<file path="config.mk">
export PLATFORM = asap7
export DESIGN_NAME = program_counter
export DESIGN_NICKNAME = d
export VERILOG_FILES = /design/src/rtl/program_counter.sv
export SDC_FILE = /design/constraint.sdc
export NUM_CORES = 1
export LEC_CHECK = 0
export BUFFER_PORTS_ARGS = -buffer_cell BUFx4_ASAP7_75t_R
export CAP_MARGIN = 40
export CORE_UTILIZATION = 55
export CORNER = WC
export CTS_CLUSTER_SIZE = 25
export DETAILED_ROUTE_END_ITERATION = 6
export PLACE_DENSITY = 0.84
export SLEW_MARGIN = 25
export SYNTH_ARGS = -nofsm -noshare
export SYNTH_HDL_FRONTEND = slang
export SYNTH_SLANG_ARGS = --single-unit
</file>
<file path="constraint.sdc">
# times in ps, capacitances in fF
create_clock -name clk -period 1120 [get_ports clk]
set_input_delay 224 -clock clk [delete_from_list [all_inputs] [get_ports clk]]
set_output_delay 224 -clock clk [all_outputs]
set_load 0.5 [all_outputs]
</file>
<file path="src/rtl/program_counter.sv">
// ---------------------------------------------------------------------------
// program_counter
//
// RV32 instruction-fetch program counter. Holds the current fetch address,
// advances it by STEP bytes per cycle, accepts redirects from branch/jump/trap
// logic and can be frozen by a pipeline stall. A redirect takes priority over
// a stall.
//
// Optional feature (macro PC_MISALIGN_TRAP_EN):
//   defined     - a misaligned redirect (pc[1:0] != 0) loads TRAP_VECTOR
//   not defined - a misaligned redirect loads the word-aligned target
//   In both builds misaligned pulses high for one cycle after such a load.
//
// Ports:
//   clk        in   rising-edge clock
//   rst        in   asynchronous active-high reset
//   pc         in   [31:0] redirect target address
//   pc_load    in   redirect strobe, target loaded on the next clk edge
//   stall      in   hold the current address
//   next_pc    out  [31:0] registered current fetch address
//   pc_plus4   out  [31:0] combinational next_pc + STEP (link value)
//   pc_valid   out  registered, high once out of reset
//   misaligned out  registered one-cycle pulse after a misaligned redirect
// ---------------------------------------------------------------------------
module program_counter #(
  parameter logic [31:0] RESET_VECTOR = 32'h0000_0000,
  parameter logic [31:0] STEP         = 32'd4,
  parameter logic [31:0] TRAP_VECTOR  = 32'h0000_0100
) (
  input  logic        clk,
  input  logic        rst,
  input  logic [31:0] pc,
  input  logic        pc_load,
  input  logic        stall,
  output logic [31:0] next_pc,
  output logic [31:0] pc_plus4,
  output logic        pc_valid,
  output logic        misaligned
);

`ifdef PC_MISALIGN_TRAP_EN
  localparam bit TRAP_EN = 1'b1;
`else
  localparam bit TRAP_EN = 1'b0;
`endif

  logic [31:0] next_pc_reg;
  logic [31:0] next_pc_next;
  logic        pc_valid_reg;
  logic        misaligned_reg;
  logic        misaligned_next;
  logic        target_misaligned;
  logic [31:0] aligned_target;
  logic [31:0] redirect_target;

  // Low two address bits must be zero for a 32-bit instruction fetch.
  assign target_misaligned = |pc[1:0];

  // Clear the byte-offset bits of the redirect target.
  genvar gi;
  generate
    for (gi = 0; gi < 32; gi++) begin : g_align
      if (gi < 2) begin : g_low
        assign aligned_target[gi] = 1'b0;
      end else begin : g_high
        assign aligned_target[gi] = pc[gi];
      end
    end
  endgenerate

  // A misaligned target is either masked down or replaced by the trap vector.
  assign redirect_target = !target_misaligned ? pc :
                           (TRAP_EN ? TRAP_VECTOR : aligned_target);

  always_comb begin
    next_pc_next    = next_pc_reg;
    misaligned_next = 1'b0;
    if (pc_load) begin
      next_pc_next    = redirect_target;
      misaligned_next = target_misaligned;
    end else if (!stall) begin
      // 32-bit add wraps naturally modulo 2^32.
      next_pc_next = next_pc_reg + STEP;
    end
  end

  always_ff @(posedge clk or posedge rst) begin
    if (rst) begin
      next_pc_reg    <= RESET_VECTOR;
      pc_valid_reg   <= 1'b0;
      misaligned_reg <= 1'b0;
    end else begin
      next_pc_reg    <= next_pc_next;
      pc_valid_reg   <= 1'b1;
      misaligned_reg <= misaligned_next;
    end
  end

  assign next_pc    = next_pc_reg;
  assign pc_plus4   = next_pc_reg + STEP;
  assign pc_valid   = pc_valid_reg;
  assign misaligned = misaligned_reg;

endmodule

</file>
<file path="asap7_excerpts/config.mk">
# Excerpt of asap7/config.mk
# The design's config.mk overrides what is set with ?=.
export DONT_USE_CELLS          = *x1p*_ASAP7* *xp*_ASAP7*
export DONT_USE_CELLS          += SDF* ICG*
export MIN_ROUTING_LAYER       ?= M2
export MIN_CLK_ROUTING_LAYER   ?= M4
export MAX_ROUTING_LAYER       ?= M7
</file>
<file path="asap7_excerpts/tech.lef">
# Excerpt of asap7/lef/asap7_tech_1x_201209.lef
LAYER M2
  TYPE ROUTING ;
  DIRECTION HORIZONTAL ;
  WIDTH 0.018 ;
  PITCH 0.045 0.036 ;
END M2
LAYER M3
  TYPE ROUTING ;
  DIRECTION VERTICAL ;
  PITCH 0.036 ;
  WIDTH 0.018 ;
END M3
LAYER M4
  TYPE ROUTING ;
  DIRECTION HORIZONTAL ;
  PITCH 0.048 ;
  WIDTH 0.024 ;
END M4
LAYER M5
  TYPE ROUTING ;
  DIRECTION VERTICAL ;
  PITCH 0.048 ;
  WIDTH 0.024 ;
END M5
LAYER M6
  TYPE ROUTING ;
  DIRECTION HORIZONTAL ;
  PITCH 0.064 ;
  WIDTH 0.032 ;
END M6
LAYER M7
  TYPE ROUTING ;
  DIRECTION VERTICAL ;
  PITCH 0.064 ;
  WIDTH 0.032 ;
  TYPE ROUTING ;
  DIRECTION VERTICAL ;
END M7
# Excerpt of asap7/lef/asap7sc7p5t_28_R_1x_220121a.lef
SITE asap7sc7p5t
  CLASS CORE ;
  SIZE 0.054 BY 0.270 ;
END asap7sc7p5t
</file>
<file path="asap7_excerpts/setRC.tcl">
# Excerpt of asap7/setRC.tcl
# kohm/um and fF/um, for estimates until the routed wires are extracted.
set_layer_rc -layer M2 -resistance 4.62311E-02 -capacitance 1.84542E-01
set_layer_rc -layer M3 -resistance 3.63251E-02 -capacitance 1.53955E-01
set_layer_rc -layer M4 -resistance 2.03083E-02 -capacitance 1.89434E-01
set_layer_rc -layer M5 -resistance 1.93005E-02 -capacitance 1.71593E-01
set_layer_rc -layer M6 -resistance 1.18619E-02 -capacitance 1.76146E-01
set_layer_rc -layer M7 -resistance 1.25311E-02 -capacitance 1.47030E-01
set_wire_rc -signal -resistance 3.23151E-02 -capacitance 1.73323E-01
set_wire_rc -clock -resistance 5.13971E-02 -capacitance 1.44549E-01
</file>
<file path="asap7_excerpts/cells.lib">
/* An excerpt, not the whole library; the values are those that the flow read. Cells: for some kinds
   of gate, the type with the most total area after synthesis of the first run. Some cells of the
   worst setup path after layout of the first run are included. Some of that path's arcs have their
   delay table, with only the index points near the path's slews and loads. Of an arc's conditions,
   only those that set its delay on the path are kept. Further tables are examples, with their first
   few index points only. All files have the units and conditions of the first. Other cells,
   attributes and tables are omitted. */
/* asap7/lib/NLDM/asap7sc7p5t_AO_RVT_SS_nldm_211120.lib.gz */
library (asap7sc7p5t_AO_RVT_SS_nldm_211120) {
  delay_model : table_lookup;
  capacitive_load_unit (1,ff);
  leakage_power_unit : "1pW";
  time_unit : "1ps";
  voltage_unit : "1V";
  input_threshold_pct_fall : 50;
  input_threshold_pct_rise : 50;
  nom_temperature : 100;
  nom_voltage : 0.63;
  output_threshold_pct_fall : 50;
  output_threshold_pct_rise : 50;
  slew_lower_threshold_pct_fall : 10;
  slew_lower_threshold_pct_rise : 10;
  slew_upper_threshold_pct_fall : 90;
  slew_upper_threshold_pct_rise : 90;
  operating_conditions (PVT_0P63V_100C) {
    process : 1;
    temperature : 100;
    voltage : 0.63;
  }
  cell (AO21x1_ASAP7_75t_R) {
    area : 0.08748;
    leakage_power () {
      value : 1595.57;
    }
    pin (Y) {
      direction : output;
      function : "(A1 * A2) + (B)";
    }
    pin (A1) {
      direction : input;
      capacitance : 0.514506;
      rise_capacitance : 0.514506;
      fall_capacitance : 0.50706;
    }
    pin (A2) {
      direction : input;
      capacitance : 0.528252;
      rise_capacitance : 0.528014;
      fall_capacitance : 0.528252;
    }
    pin (B) {
      direction : input;
      capacitance : 0.529141;
      rise_capacitance : 0.525341;
      fall_capacitance : 0.529141;
    }
  }
}
/* asap7/lib/NLDM/asap7sc7p5t_INVBUF_RVT_SS_nldm_220122.lib.gz */
library (asap7sc7p5t_INVBUF_RVT_SS_nldm_211120) {
  lu_table_template (delay_template_7x7_x1) {
    variable_1 : input_net_transition;
    variable_2 : total_output_net_capacitance;
  }
  cell (BUFx4_ASAP7_75t_R) {
    area : 0.10206;
    pin (Y) {
      direction : output;
      function : "A";
      timing () {
        related_pin : "A";
        timing_sense : positive_unate;
        timing_type : combinational;
        cell_fall (delay_template_7x7_x1) {
          index_1 ("5, 10, 20");
          index_2 ("2.88, 5.76");
          values ( \
            "39.754, 45.3062", \
            "41.3493, 46.899", \
            "44.8485, 50.4083" \
          );
        }
      }
    }
    pin (A) {
      direction : input;
      capacitance : 0.511385;
      rise_capacitance : 0.511385;
      fall_capacitance : 0.510635;
    }
  }
}
/* asap7/lib/NLDM/asap7sc7p5t_SEQ_RVT_SS_nldm_220123.lib */
library (asap7sc7p5t_SEQ_RVT_SS_nldm_220123) {
  power_lut_template (passive_power_template_7x1) {
    variable_1 : input_transition_time;
  }
  cell (DFFASRHQNx1_ASAP7_75t_R) {
    area : 0.37908;
    leakage_power () {
      value : 4004.39;
    }
    pin (QN) {
      direction : output;
      function : "IQN";
    }
    pin (CLK) {
      direction : input;
      capacitance : 0.433982;
      rise_capacitance : 0.433982;
      fall_capacitance : 0.433396;
      internal_power () {
        when : "(!D * !RESETN * !SETN * !QN)";
        rise_power (passive_power_template_7x1) {
          index_1 ("5, 10, 20");
          values ( \
            "0.212268, 0.210696, 0.208206" \
          );
        }
      }
    }
    pin (D) {
      direction : input;
      capacitance : 0.527811;
      rise_capacitance : 0.527811;
      fall_capacitance : 0.521693;
    }
    pin (RESETN) {
      direction : input;
      capacitance : 0.704025;
      rise_capacitance : 0.704025;
      fall_capacitance : 0.701066;
    }
    pin (SETN) {
      direction : input;
      capacitance : 1.02641;
      rise_capacitance : 1.02641;
      fall_capacitance : 1.0259;
    }
    ff (IQN,IQNN) {
      clear : "!SETN";
      clocked_on : "CLK";
      next_state : "!D";
      preset : "!RESETN";
    }
  }
}
/* asap7/lib/NLDM/asap7sc7p5t_SIMPLE_RVT_SS_nldm_211120.lib.gz */
library (asap7sc7p5t_SIMPLE_RVT_SS_nldm_211120) {
  lu_table_template (delay_template_7x7_x1) {
    variable_1 : input_net_transition;
    variable_2 : total_output_net_capacitance;
  }
  power_lut_template (power_template_7x7_x1) {
    variable_1 : input_transition_time;
    variable_2 : total_output_net_capacitance;
  }
  cell (AND2x2_ASAP7_75t_R) {
    area : 0.08748;
    leakage_power () {
      value : 2258.46;
    }
    pin (Y) {
      direction : output;
      function : "(A * B)";
    }
    pin (A) {
      direction : input;
      capacitance : 0.447496;
      rise_capacitance : 0.447496;
      fall_capacitance : 0.437154;
    }
    pin (B) {
      direction : input;
      capacitance : 0.490388;
      rise_capacitance : 0.489888;
      fall_capacitance : 0.490388;
    }
  }
  cell (NOR2x1_ASAP7_75t_R) {
    area : 0.08748;
    pin (Y) {
      direction : output;
      function : "(!A * !B)";
      timing () {
        related_pin : "B";
        timing_sense : negative_unate;
        timing_type : combinational;
        cell_rise (delay_template_7x7_x1) {
          index_1 ("20, 40");
          index_2 ("0.72, 1.44");
          values ( \
            "16.5138, 21.2471", \
            "20.4932, 26.8619" \
          );
        }
      }
    }
    pin (A) {
      direction : input;
      capacitance : 0.940205;
      rise_capacitance : 0.913092;
      fall_capacitance : 0.940205;
    }
    pin (B) {
      direction : input;
      capacitance : 0.955654;
      rise_capacitance : 0.955654;
      fall_capacitance : 0.953931;
    }
  }
  cell (OR3x1_ASAP7_75t_R) {
    area : 0.08748;
    leakage_power () {
      value : 1201.74;
    }
    pin (Y) {
      direction : output;
      function : "(A) + (B) + (C)";
    }
    pin (A) {
      direction : input;
      capacitance : 0.549179;
      rise_capacitance : 0.549179;
      fall_capacitance : 0.548439;
    }
    pin (B) {
      direction : input;
      capacitance : 0.510903;
      rise_capacitance : 0.504309;
      fall_capacitance : 0.510903;
    }
    pin (C) {
      direction : input;
      capacitance : 0.511424;
      rise_capacitance : 0.50249;
      fall_capacitance : 0.511424;
    }
  }
  cell (OR5x1_ASAP7_75t_R) {
    area : 0.11664;
    pin (Y) {
      direction : output;
      function : "(A) + (B) + (C) + (D) + (E)";
      timing () {
        related_pin : "A";
        timing_sense : positive_unate;
        timing_type : combinational;
        cell_fall (delay_template_7x7_x1) {
          index_1 ("40, 80, 160, 320");
          index_2 ("2.88, 5.76, 11.52");
          values ( \
            "83.26, 101.309, 132.225", \
            "93.0257, 111.14, 142.068", \
            "107.477, 126.172, 157.662", \
            "128.419, 147.535, 179.461" \
          );
        }
      }
    }
    pin (A) {
      direction : input;
      capacitance : 0.483058;
      rise_capacitance : 0.483058;
      fall_capacitance : 0.480976;
    }
    pin (B) {
      direction : input;
      capacitance : 0.434739;
      rise_capacitance : 0.428503;
      fall_capacitance : 0.434739;
    }
    pin (C) {
      direction : input;
      capacitance : 0.433194;
      rise_capacitance : 0.425076;
      fall_capacitance : 0.433194;
    }
    pin (D) {
      direction : input;
      capacitance : 0.434474;
      rise_capacitance : 0.424912;
      fall_capacitance : 0.434474;
    }
    pin (E) {
      direction : input;
      capacitance : 0.47167;
      rise_capacitance : 0.461119;
      fall_capacitance : 0.47167;
    }
  }
  cell (XNOR2x2_ASAP7_75t_R) {
    area : 0.16038;
    leakage_power () {
      value : 3279.96;
    }
    pin (Y) {
      direction : output;
      function : "(A * B) + (!A * !B)";
      timing () {
        related_pin : "B";
        timing_sense : negative_unate;
        timing_type : combinational;
        when : "!A";
        cell_fall (delay_template_7x7_x1) {
          index_1 ("20, 40");
          index_2 ("1.44, 2.88");
          values ( \
            "55.9515, 61.5495", \
            "61.3654, 66.9726" \
          );
        }
      }
      internal_power () {
        related_pin : "B";
        when : "!A";
        rise_power (power_template_7x7_x1) {
          index_1 ("5, 10, 20");
          index_2 ("1.44, 2.88, 5.76");
          values ( \
            "0.379542, 0.384957, 0.390199", \
            "0.376069, 0.38137, 0.386632", \
            "0.372643, 0.377975, 0.383263" \
          );
        }
      }
    }
    pin (A) {
      direction : input;
      capacitance : 0.902191;
      rise_capacitance : 0.901377;
      fall_capacitance : 0.902191;
    }
    pin (B) {
      direction : input;
      capacitance : 0.858791;
      rise_capacitance : 0.858791;
      fall_capacitance : 0.773648;
    }
  }
}
</file>
# Word-level counts from Yosys, hierarchy flattened
# Index checks and enable logic that the tools add are counted.
[word_totals] regBits=34 out_inout_bits=66 in_bits=36 wordCells=10
[classes] reduce_logical=1 add_sub_neg=1 eq_ne=1 muxes=4
[op_table] op="$mux W32" count=2
[op_table] op="$add A32 B3 Y32 const B" count=1
[op_table] op="$mux W2" count=1
[op_table] op="$ne A2 B2 Y1 const B" count=1
[op_table] op="$reduce_or A2 Y1" count=1
[op_table] op="$mux W1" count=1

# Logic depth before layout (Yosys ltp)
# Gate-level depths: netlist of the first run.
[logic_depth] depth_word=3 depth_mapped=7 depth_no_buf=5

# Worst setup path after synthesis of the first run
# OpenSTA, ideal clock, no wires.
[synth_timing] path_type="reg-to-output" startpoint="register next_pc_reg[2], in the netlist next_pc[2]" endpoint="output port pc_plus4[31]" required_time_ps=896.0 n_path_buf=2 stages_incl_launch_ff=8 path_slack_ps=422.1 arrival_time_ps=473.9 cell_sequence="DFFASRHQNx1 -> OR5x1 -> BUFx3 -> OR4x1 -> BUFx6f -> OR4x1 -> NOR2x1 -> XNOR2x2"
[synth_via] elab_chain_len=1
[synth_rtl] item="start, declared" line="47" text="logic [31:0] next_pc_reg;"
[synth_rtl] item="start signal, assigned" line="93" text="next_pc_reg <= next_pc_next;"
[synth_rtl] item="$add A32 B3 Y32" line="100" text="assign pc_plus4 = next_pc_reg + STEP;"
[synth_rtl] item="end, declared" line="36" text="output logic [31:0] pc_plus4,"
# No other way between the ends.

# Final worst setup path of the first run
# Ends and elaborated chain as after synthesis.

# The excerpt's cells in the synthesized netlist of the first run
[synth_cells_by_type] cell_type="DFFASRHQNx1" count=32 area_um2=12.131
[synth_cells_by_type] cell_type="XNOR2x2" count=32 area_um2=5.132
[synth_cells_by_type] cell_type="AO21x1" count=30 area_um2=2.624
[synth_cells_by_type] cell_type="OR3x1" count=24 area_um2=2.100
[synth_cells_by_type] cell_type="AND2x2" count=20 area_um2=1.750
[synth_cells_by_type] cell_type="OR5x1" count=4 area_um2=0.467
[synth_cells_by_type] cell_type="NOR2x1" count=5 area_um2=0.437
[synth_cells_by_type] cell_type="types not in the excerpt (21)" count=128 area_um2=10.848
[synth_cells_by_type] cell_type="total" count=275 area_um2=35.488

# Worst setup path after layout of the first run, arc by arc
# Extracted parasitics: loads include the wires, and delays are computed at the effective capacitance, not at the whole load.
[layout_launch] path_type="reg-to-output" launch_clock_arrival_ps=77.1
[layout_arcs] cell_type="DFFASRHQNx1" arc="CLK -> QN" edges="rise -> fall" wire_delay_in_ps=0.0 input_slew_ps=48.1 load_cap_fF=4.96 cell_delay_ps=133.2
[layout_arcs] cell_type="OR5x1" arc="A -> Y" edges="fall -> fall" wire_delay_in_ps=0.1 input_slew_ps=83.1 load_cap_fF=6.12 cell_delay_ps=113.2
[layout_arcs] cell_type="OR4x1" arc="B -> Y" edges="fall -> fall" wire_delay_in_ps=0.8 input_slew_ps=83.4 load_cap_fF=9.85 cell_delay_ps=122.4
[layout_arcs] cell_type="OR4x1" arc="C -> Y" edges="fall -> fall" wire_delay_in_ps=0.9 input_slew_ps=118.4 load_cap_fF=1.93 cell_delay_ps=82.8
[layout_arcs] cell_type="NOR2x1" arc="B -> Y" edges="fall -> rise" wire_delay_in_ps=0.2 input_slew_ps=37.5 load_cap_fF=0.93 cell_delay_ps=21.7
[layout_arcs] cell_type="XNOR2x2" arc="B -> Y" edges="rise -> fall" wire_delay_in_ps=0.1 input_slew_ps=28.7 load_cap_fF=0.62 cell_delay_ps=55.1
[layout_arcs] cell_type="BUFx4" arc="A -> Y" edges="fall -> fall" wire_delay_in_ps=0.1 input_slew_ps=15.0 load_cap_fF=0.71 cell_delay_ps=38.9
[layout_capture] arrival_time_ps=646.8 required_time_ps=896.0 path_slack_ps=249.2

==> metrics, run 1 <==
min-delay worst type flip-flop to flip-flop; Slew Limit Fails 0; final setup margin about 250 ps; TritonCTS clock tree done; worst reg-to-reg path cell count 5; Initial Util 56.71%; cell with the most instances after synthesis INVx1; Flop pwr share 35.4%; clock power share between 20% and 30%; Area growth syn-to-layout 35.33%; Max Clk Rate about 1100 MHz; Vias between 2000 and 3000; Syn Area/Cell ~0.13 um2; root buffer cell BUFx2; setup repair bufs after CTS 0; synthesized flop and latch total 32; RD Place Congestion about 0.58; Design Area, Final about 48 um2; max capacitance violation total 0; setup_tns 0 ps; Via density about 6.5; dpl cells about 450; status finished clean; H-tree levels 2; row count 29; pre-CTS setup slack between 300 and 400 ps; hpwl dp between 600 and 700 um; # fillers around 350; TritonCTS Buffers 5; max reg flops 30; ys async rst share 100.0%; PwrDens 1609 nW/um2; Syn Std Cell Area around 35 um2; Post-Route Skew just under 7 ps; Congestion Overflow GR 0; final-report hold violation count 0; area of the die ~100 um2; area leader, netlist DFFASRHQNx1; largest net degree at the start of global routing 36; Int Power approximately 54 uW; Max clock buf depth 2; register area share after synthesis ~34%; Worst Path Required between 800 and 900 ps; Worst Setup Path Type flip-flop to output pin; Top Ports 102; Net Sw Power roughly 22 uW; final setup vio count 0; Synth top area share roughly 34%; clock slew seen by the registers of the worst setup and hold paths a little under 50 ps; Worst setup endpoint pc_plus4[31]; share of cells above drive strength 1 46.84%; Worst EP arrival between 600 and 700 ps; Mapped Cells around 280; crit path launch type flip-flop; Max VDD drop about 0.00062 V; Switching Share 28.94%; post-CTS sizing 0; ANT nets after route 0; worst skew pair latency roughly 77 ps; total power 77.27 uW; Die Y-Extent between 10 and 15 um; WL per Instance roughly 1.8 um; Num Clock Sinks 32; First-pass DRT Iterations 4; first-pass GRT wire length around 1300 um; DRT iter0 DRCs 40; Netlist cell types 28; Core Util, Final approximately three quarters; Post-synth top cells INVx1, DFFASRHQNx1, XNOR2x2; total routed wirelength between 800 and 900 um; crit path max fanout 12; largest cells by area after synthesis DFFASRHQNx1, XNOR2x2, AO21x1, OR3x1, OR4x1; minimum clock period between 800 and 900 ps; number of global-route vias before repair around 2900; Reg2Reg Setup Slack about 560 ps; HP Start next_pc[17]$_DFFE_PP0P_; Post-DP Area ~47 um2; top_reg_cell synth DFFASRHQNx1; slew margin rel. between 30% and 40%; Core ar. between 60 and 70 um2; WHS between 100 and 150 ps; drt drc 0; Chip Width between 10 and 15 um; Total GRT Usage about a tenth; Leakage 498.2 nW; Tcrit/Tclk final between 70% and 80%; Post-Layout Cell Count ~450; Slew @ Worst Pin between 200 and 250 ps; start point of the critical path next_pc[2]$_DFFE_PP0P_; synthesis warning total 1; Final #Nets 430; Critical Path End Type output pin; Logic pwr share 37.6%; Critical R2R Capture next_pc[20]$_DFFE_PP0P_; Post-CTS Hold Fix Bufs 0; # diodes 0; RSZ-0062 raised after global routing no; count of buffers from port buffering 97; reg2reg start next_pc[2]$_DFFE_PP0P_
==> logic make-up after synthesis <==
group | count (synthesis) | share of synthesized area (%)
and+or+nand+nor | 93 | 24.36
DFF | 32 | 34.18
AOI/OAI and AO/OA | 55 | 15.86
other | 2 | 0.2465
buffers and inverters | 57 | 8.998
xor gates and xnor gates | 36 | 16.35
==> power by group through the flow <==
stage          registers (mW)  logic (mW)  clock network, mW
6_report               0.0273      0.0291             0.0209
5_1_grt                0.0276      0.0304             0.0218
4_1_cts                0.0273      0.0293             0.0208
3_5_place_dp           0.0279      0.0291                  0
3_3_place_gp           0.0278      0.0289                  0
2_1_floorplan          0.0272      0.0167                  0
==> worst min path at each step <==
stage | endpoint | cells past startpoint | slack, ps
global route | next_pc[17]$_DFFE_PP0P_ | 2 | 148
finish | next_pc[17]$_DFFE_PP0P_ | 2 | 140
detailed placement | next_pc[17]$_DFFE_PP0P_ | 2 | 141
global placement | next_pc[17]$_DFFE_PP0P_ | 2 | 137
floorplan | next_pc[17]$_DFFE_PP0P_ | 2 | 129
CTS | next_pc[17]$_DFFE_PP0P_ | 2 | 140
==> cell type report <==
| cell class | instances | area, um2 | share of cell area [%] |
|---|---|---|---|
| multi-input combinational | 184 | 20.08 | 41.80 |
| sequential | 32 | 12.13 | 25.26 |
| timing repair buffer | 98 | 9.973 | 20.77 |
| tap | 58 | 1.691 | 3.522 |
| tie | 37 | 1.618 | 3.370 |
| inverter | 36 | 1.589 | 3.309 |
| clock buffer | 8 | 0.9477 | 1.973 |
==> cell usage in the layout, fill, tap and decap left out, types with 6 or more instances in the layout <==
cell,netlist,layout
OR4x1,18,18
AND2x2,20,20
XNOR2x2,32,32
BUFx4,0,97
OAI21x1,10,10
BUFx2,19,6
AO21x1,30,30
OR3x1,24,24
TIEHIx1,1,33
INVx1,36,35
AND3x1,7,7
OA21x2,6,6
DFFASRHQNx1,32,32
OR2x2,12,12
==> critical path, cell delays in order, from the launching register on <==
cell	delay [ps]
DFFASRHQNx1	133
OR5x1	113
OR4x1	122
OR4x1	83
NOR2x1	22
XNOR2x2	55
BUFx4	39
==> layer usage <==
layer	vias up	routed length, um	global-route usage [%]
M1	1108	-	-
M2	1561	268	20.27
M3	241	383	19.52
M4	52	112	5.224
M5	0	46	3.830
M6	0	0	0
M7	-	0	0
Note: power is estimated with default switching activity, not from simulation.
==> inputs of run 2 (changes only) <==
--- a/config.mk
+++ b/config.mk
@@ -7,11 +7,11 @@
 export LEC_CHECK = 0
 export BUFFER_PORTS_ARGS = -buffer_cell BUFx4_ASAP7_75t_R
 export CAP_MARGIN = 40
-export CORE_UTILIZATION = 55
+export CORE_UTILIZATION = 46
 export CORNER = WC
 export CTS_CLUSTER_SIZE = 25
 export DETAILED_ROUTE_END_ITERATION = 6
-export PLACE_DENSITY = 0.84
+export PLACE_DENSITY = 0.75
 export SLEW_MARGIN = 25
 export SYNTH_ARGS = -nofsm -noshare
 export SYNTH_HDL_FRONTEND = slang
==> constraint.sdc (replaced) <==
# times in ps, capacitances in fF
create_clock -name clk -period 780 [get_ports clk]
set_input_delay 156 -clock clk [delete_from_list [all_inputs] [get_ports clk]]
set_output_delay 156 -clock clk [all_outputs]
set_load 0.5 [all_outputs]
==> run 2 against run 1 <==
Net effect: flip-flop and latch count stayed put; final cell count is 2.2% higher; utilization is 12 points lower; global-route usage is 1.1 points lower; largest power group unchanged.
==> metrics, run 2 (synthesis gave the netlist of run 1 again) <==
status finished clean; clock slew seen by the registers of the worst setup and hold paths 48 ps; dpl cells 453; max reg flops 30; final-report hold violation count 0; # diodes 0; Top Ports 102; WHS around 90 ps; row count 32; Initial Util between 40 and 50%; Core ar. 75.58 um2; Num Clock Sinks 32; slew margin rel. around 40%; final setup vio count 0; max capacitance violation total 0; TritonCTS Buffers 5; number of global-route vias before repair 2796; Worst Path Required between 600 and 700 ps; Post-Route Skew about 7.6 ps; DRT iter0 DRCs 55; Via density 6.212; Post-Layout Cell Count 463; Net Sw Power ~32 uW; PwrDens ~2300 nW/um2; first-pass GRT wire length about 1300 um; root buffer cell BUFx2; # fillers about 460; wl on M2 between 200 and 300 um; First-pass DRT Iterations 3; Congestion Overflow GR 0; total routed wirelength roughly 800 um; commonest non-fill, non-tap cells in the layout BUFx4, INVx1, TIEHIx1; Switching Share 28.83%; crit path max fanout 12; Total GRT Usage 8.824%; RSZ-0062 raised after global routing no; Flop pwr share between 30% and 40%; Worst Setup Path Type flip-flop to output pin; Final #Nets approximately 430; drt drc 0; hpwl dp 647.3 um; Logic pwr share between 30% and 40%; clock power share between 20% and 30%; Max Clk Rate 1324 MHz; Worst EP arrival ~600 ps; area of the die between 100 and 150 um2; setup_tns 0 ps; TritonCTS clock tree done; Slew @ Worst Pin roughly 200 ps; Chip Width approximately 11 um; M4 WL post-DR between 100 and 150 um; commonest non-fill, non-tap cell in the layout BUFx4; H-tree levels 2; Tcrit/Tclk final 96.83%; largest net degree at the start of global routing 36; minimum clock period between 700 and 800 ps; crit path launch type flip-flop; Critical Path End Type output pin; routed wl M3 396 um; Post-CTS Hold Fix Bufs 0; Die Y-Extent 10.78 um; Max clock buf depth 2; ANT nets after route 0; Leakage 508.2 nW; share of cells above drive strength 1 between 40 and 50%; RD Place Congestion ~0.60; Area growth syn-to-layout 37.26%; Int Power ~80 uW; Vias about 2900; min-delay worst type input port to asynchronous set/reset pin; Max VDD drop 0.0006967 V; WL per Instance around 1.8 um; worst skew pair latency about 77 ps; Slew Limit Fails 0; total power 111.1 uW; setup repair bufs after CTS 0; count of buffers from port buffering 97
-- run 2: cell types whose count changed in the layout (fill, tap and decap cells not counted) --
cell | before | now
BUFx2 | 6 | 8
BUFx10 | 2 | 3
BUFx6f | 0 | 1
OR5x1 | 4 | 3
OR5x2 | 0 | 1
-- run 2: power by group through the flow --
stage / Clock (mW) / Sequential (mW) / Combinational [mW]
3_5_place_dp: 0 / 0.0400 / 0.0420
5_1_grt: 0.0310 / 0.0394 / 0.0445
4_1_cts: 0.0300 / 0.0391 / 0.0422
3_3_place_gp: 0 / 0.0397 / 0.0419
6_report: 0.0297 / 0.0391 / 0.0423
2_1_floorplan: 0 / 0.0390 / 0.0239
-- run 2: worst paths after layout --
path | from | endpoint | slack (ps) | cells past startpoint
setup reg to reg | next_pc[4]$_DFFE_PP0P_ | next_pc[20]$_DFFE_PP0P_ | 217 | 6
min in group clk | pc[3] | next_pc[3]$_DFFE_PP0P_ | 112 | 2
hold / removal | rst | next_pc[26]$_DFFE_PP0P_ | 91 | 2
setup / recovery | next_pc[4]$_DFFE_PP0P_ | pc_plus4[24] | 25 | 6
max in group asynchronous | rst | next_pc[28]$_DFFE_PP0P_ | 569 | 4
hold reg to reg | next_pc[17]$_DFFE_PP0P_ | next_pc[17]$_DFFE_PP0P_ | 138 | 2
-- run 2: critical path, stage by stage (launching register included) --
cell and delay, ps:
DFFASRHQNx1 121, OR5x2 117, OR2x2 71, OR3x1 68, OR4x1 64, XNOR2x2 41, BUFx4 39
-- run 2: layer usage --
metal	GRT usage, %	vias to the layer above	share of wire, %
M5	2.185	0	3.6
M3	17.39	212	48
M6	0	0	0
M1	-	1116	-
M2	19.00	1499	35
M7	0	-	0
M4	4.635	49	13
-- run 2: timing repair --
| action | 4_1_cts | 5_1_grt |
|---|---|---|
| endpoints found under the setup margin | 0 | 1 |
| gates resized for setup | 0 | 1 |
| hold endpoints to repair | 0 | 0 |
-- run 2: cell type report --
| class | count | area [um2] | area share, % |
|---|---|---|---|
| inverter | 36 | 1.589 | 3.262 |
| multi-input combinational | 184 | 20.09 | 41.25 |
| tap | 64 | 1.866 | 3.831 |
| clock buffer | 8 | 0.9477 | 1.946 |
| tie | 37 | 1.618 | 3.322 |
| sequential | 32 | 12.13 | 24.90 |
| timing repair buffer | 102 | 10.47 | 21.49 |
-- run 2: stage by stage --
step                utilization [%]  worst slack [ps]  instance area (um2)
floorplan                         -             150.1                37.02
global placement              62.71             118.4                47.40
detailed placement            62.71             114.5                47.40
CTS                           63.97             19.16                48.35
global route                  64.45             6.145                48.71
finish                        64.45             24.73                48.71
==> inputs of run 3 (changes only) <==
--- a/config.mk
+++ b/config.mk
@@ -7,6 +7,7 @@
 export LEC_CHECK = 0
 export BUFFER_PORTS_ARGS = -buffer_cell BUFx4_ASAP7_75t_R
 export CAP_MARGIN = 40
+export CORE_ASPECT_RATIO = 1.75
 export CORE_UTILIZATION = 46
 export CORNER = WC
 export CTS_CLUSTER_SIZE = 25
==> run 3 against run 2 <==
Net effect: via count increased by 3.8%; total power fell by 2.5%; utilization grew 1.7 points; critical endpoint is now pc_plus4[31]; largest cell class unchanged.
==> metrics, run 3 (synthesis gave the netlist of run 1 again) <==
crit path max fanout 9; commonest non-fill, non-tap cells in the layout BUFx4, INVx1, TIEHIx1; Die Y-Extent 13.62 um; pre-CTS setup slack between 80 and 90 ps; row count between 40 and 50; Post-DP Area approximately 48 um2; First-pass DRT Iterations 4; Area growth syn-to-layout 39.19%; Critical Path End Type output pin; first-pass GRT wire length about 1300 um; Switching Share slightly below 30%; H-tree levels 2; final-report hold violation count 0; Slew @ Worst Pin around 190 ps; number of global-route vias before repair ~2800; min-delay worst type input port to asynchronous set/reset pin; Worst Path Required 624 ps; minimum clock period 754.0 ps; wl on M2 between 200 and 300 um; Worst EP arrival 598 ps; CP Cell Sequence OR5x2 -> OR4x2 -> OR4x1 -> NOR2x1 -> XNOR2x2 -> BUFx4; Total GRT Usage between 8 and 9%; RD Place Congestion roughly 0.52; max capacitance violation total 0; total routed wirelength around 850 um; Top Ports 102; Via density between 6 and 7; drt drc 0; TritonCTS Buffers 5; Design Area, Final around 49 um2; Final #Nets roughly 440; Top delay family on crit path simple AND/OR/NAND/NOR gates; Max clock buf depth 2; root buffer cell BUFx4; Worst Setup Path Type flip-flop to output pin; TritonCTS clock tree done; setup_tns 0 ps; worst skew pair latency 78 ps; area of the die between 100 and 150 um2; final setup margin roughly 26 ps; # diodes 0; Slew Limit Fails 0; Max VDD drop a little under 0.0008 V; Int Power 76.31 uW; count of buffers from port buffering a little under 100; Core Util, Final around two thirds; Leakage approximately 510 nW; status finished clean; Num Clock Sinks 32; crit path buf inv count 1; hpwl dp around 650 um; clock power share about 25%; largest net degree at the start of global routing 36; Crit path largest cell delay 117 ps; commonest non-fill, non-tap cell in the layout BUFx4; RSZ-0062 raised after global routing no; slew margin rel. 42.03%; M4 WL post-DR approximately 70 um; PwrDens roughly 2200 nW/um2; Tcrit/Tclk final 96.66%; share of cells above drive strength 1 48.13%; final setup vio count 0; CP max stage cell DFFASRHQNx1; Core ar. 74.71 um2; Post-Route Skew approximately 4.4 ps; WHS just over 90 ps; Flop pwr share between 30% and 40%; Max Clk Rate between 1000 and 1500 MHz; crit path launch type flip-flop; Congestion Overflow GR 0; Initial Util between 40% and 50%; Logic pwr share 39.1%; routed wl M3 ~440 um; WL per Instance roughly 1.7 um; DRT iter0 DRCs ~40; clock slew seen by the registers of the worst setup and hold paths 30 ps; Net Sw Power 31.50 uW; Vias between 2000 and 3000; Chip Width roughly 8.6 um; max reg flops 30; ANT nets after route 0; Post-CTS Hold Fix Bufs 0
-- run 3: cell types whose count changed in the layout (fill, tap and decap cells not counted) --
cell	previous run	this run
BUFx10	3	2
BUFx2	8	7
BUFx4	97	102
BUFx6f	1	0
OR4x1	18	17
OR4x2	0	1
-- run 3: layout make-up --
| cell class | instances | area (um2) |
|---|---|---|
| clock buffer | 8 | 0.8311 |
| fill | 435 | 25.31 |
| inverter | 36 | 1.589 |
| multi-input combinational | 184 | 20.11 |
| sequential | 32 | 12.13 |
| tap | 84 | 2.449 |
| tie | 37 | 1.618 |
| timing repair buffer | 104 | 10.67 |
-- run 3: final timing paths --
kind | from | end | slack, ps | cells after the start
worst max-delay path | next_pc[3]$_DFFE_PP0P_ | pc_plus4[31] | 26 | 6
worst min register to register | next_pc[17]$_DFFE_PP0P_ | next_pc[17]$_DFFE_PP0P_ | 139 | 2
worst max register to register | next_pc[3]$_DFFE_PP0P_ | next_pc[20]$_DFFE_PP0P_ | 231 | 6
max in group asynchronous | rst | next_pc[20]$_DFFE_PP0P_ | 579 | 4
min in group clk | pc[3] | next_pc[3]$_DFFE_PP0P_ | 116 | 2
worst min-delay path | rst | next_pc[22]$_DFFE_PP0P_ | 92 | 2
-- run 3: power groups by stage --
stage	sequential (mW)	combinational [mW]	clock, mW
after floorplan	0.0390	0.0239	0
after global placement	0.0398	0.0419	0
after detailed placement	0.0399	0.0420	0
after CTS	0.0392	0.0422	0.0273
after global routing	0.0395	0.0445	0.0285
final	0.0391	0.0424	0.0268
-- run 3: through the flow --
step	power (mW)	cells
2_1_floorplan	0.06285	310
3_3_place_gp	0.08165	472
3_5_place_dp	0.08191	472
4_1_cts	0.1087	480
5_1_grt	0.1124	485
6_report	0.1083	485
-- run 3: routing by layer --
| metal | track usage [%] | part of all wire, % | vias to the layer above |
|---|---|---|---|
| M6 | 0 | 0 | 0 |
| M3 | 19.02 | 52 | 209 |
| M5 | 5.142 | 7.8 | 2 |
| M1 | - | - | 1120 |
| M2 | 16.24 | 32 | 1592 |
| M4 | 2.826 | 8.3 | 63 |
| M7 | 0 | 0 | - |
-- run 3: repair_timing --
action                     in CTS  in global routing
resized for setup               1                  1
setup buffers                   0                  3
pin swaps                       0                  1
setup endpoints to repair       1                  1
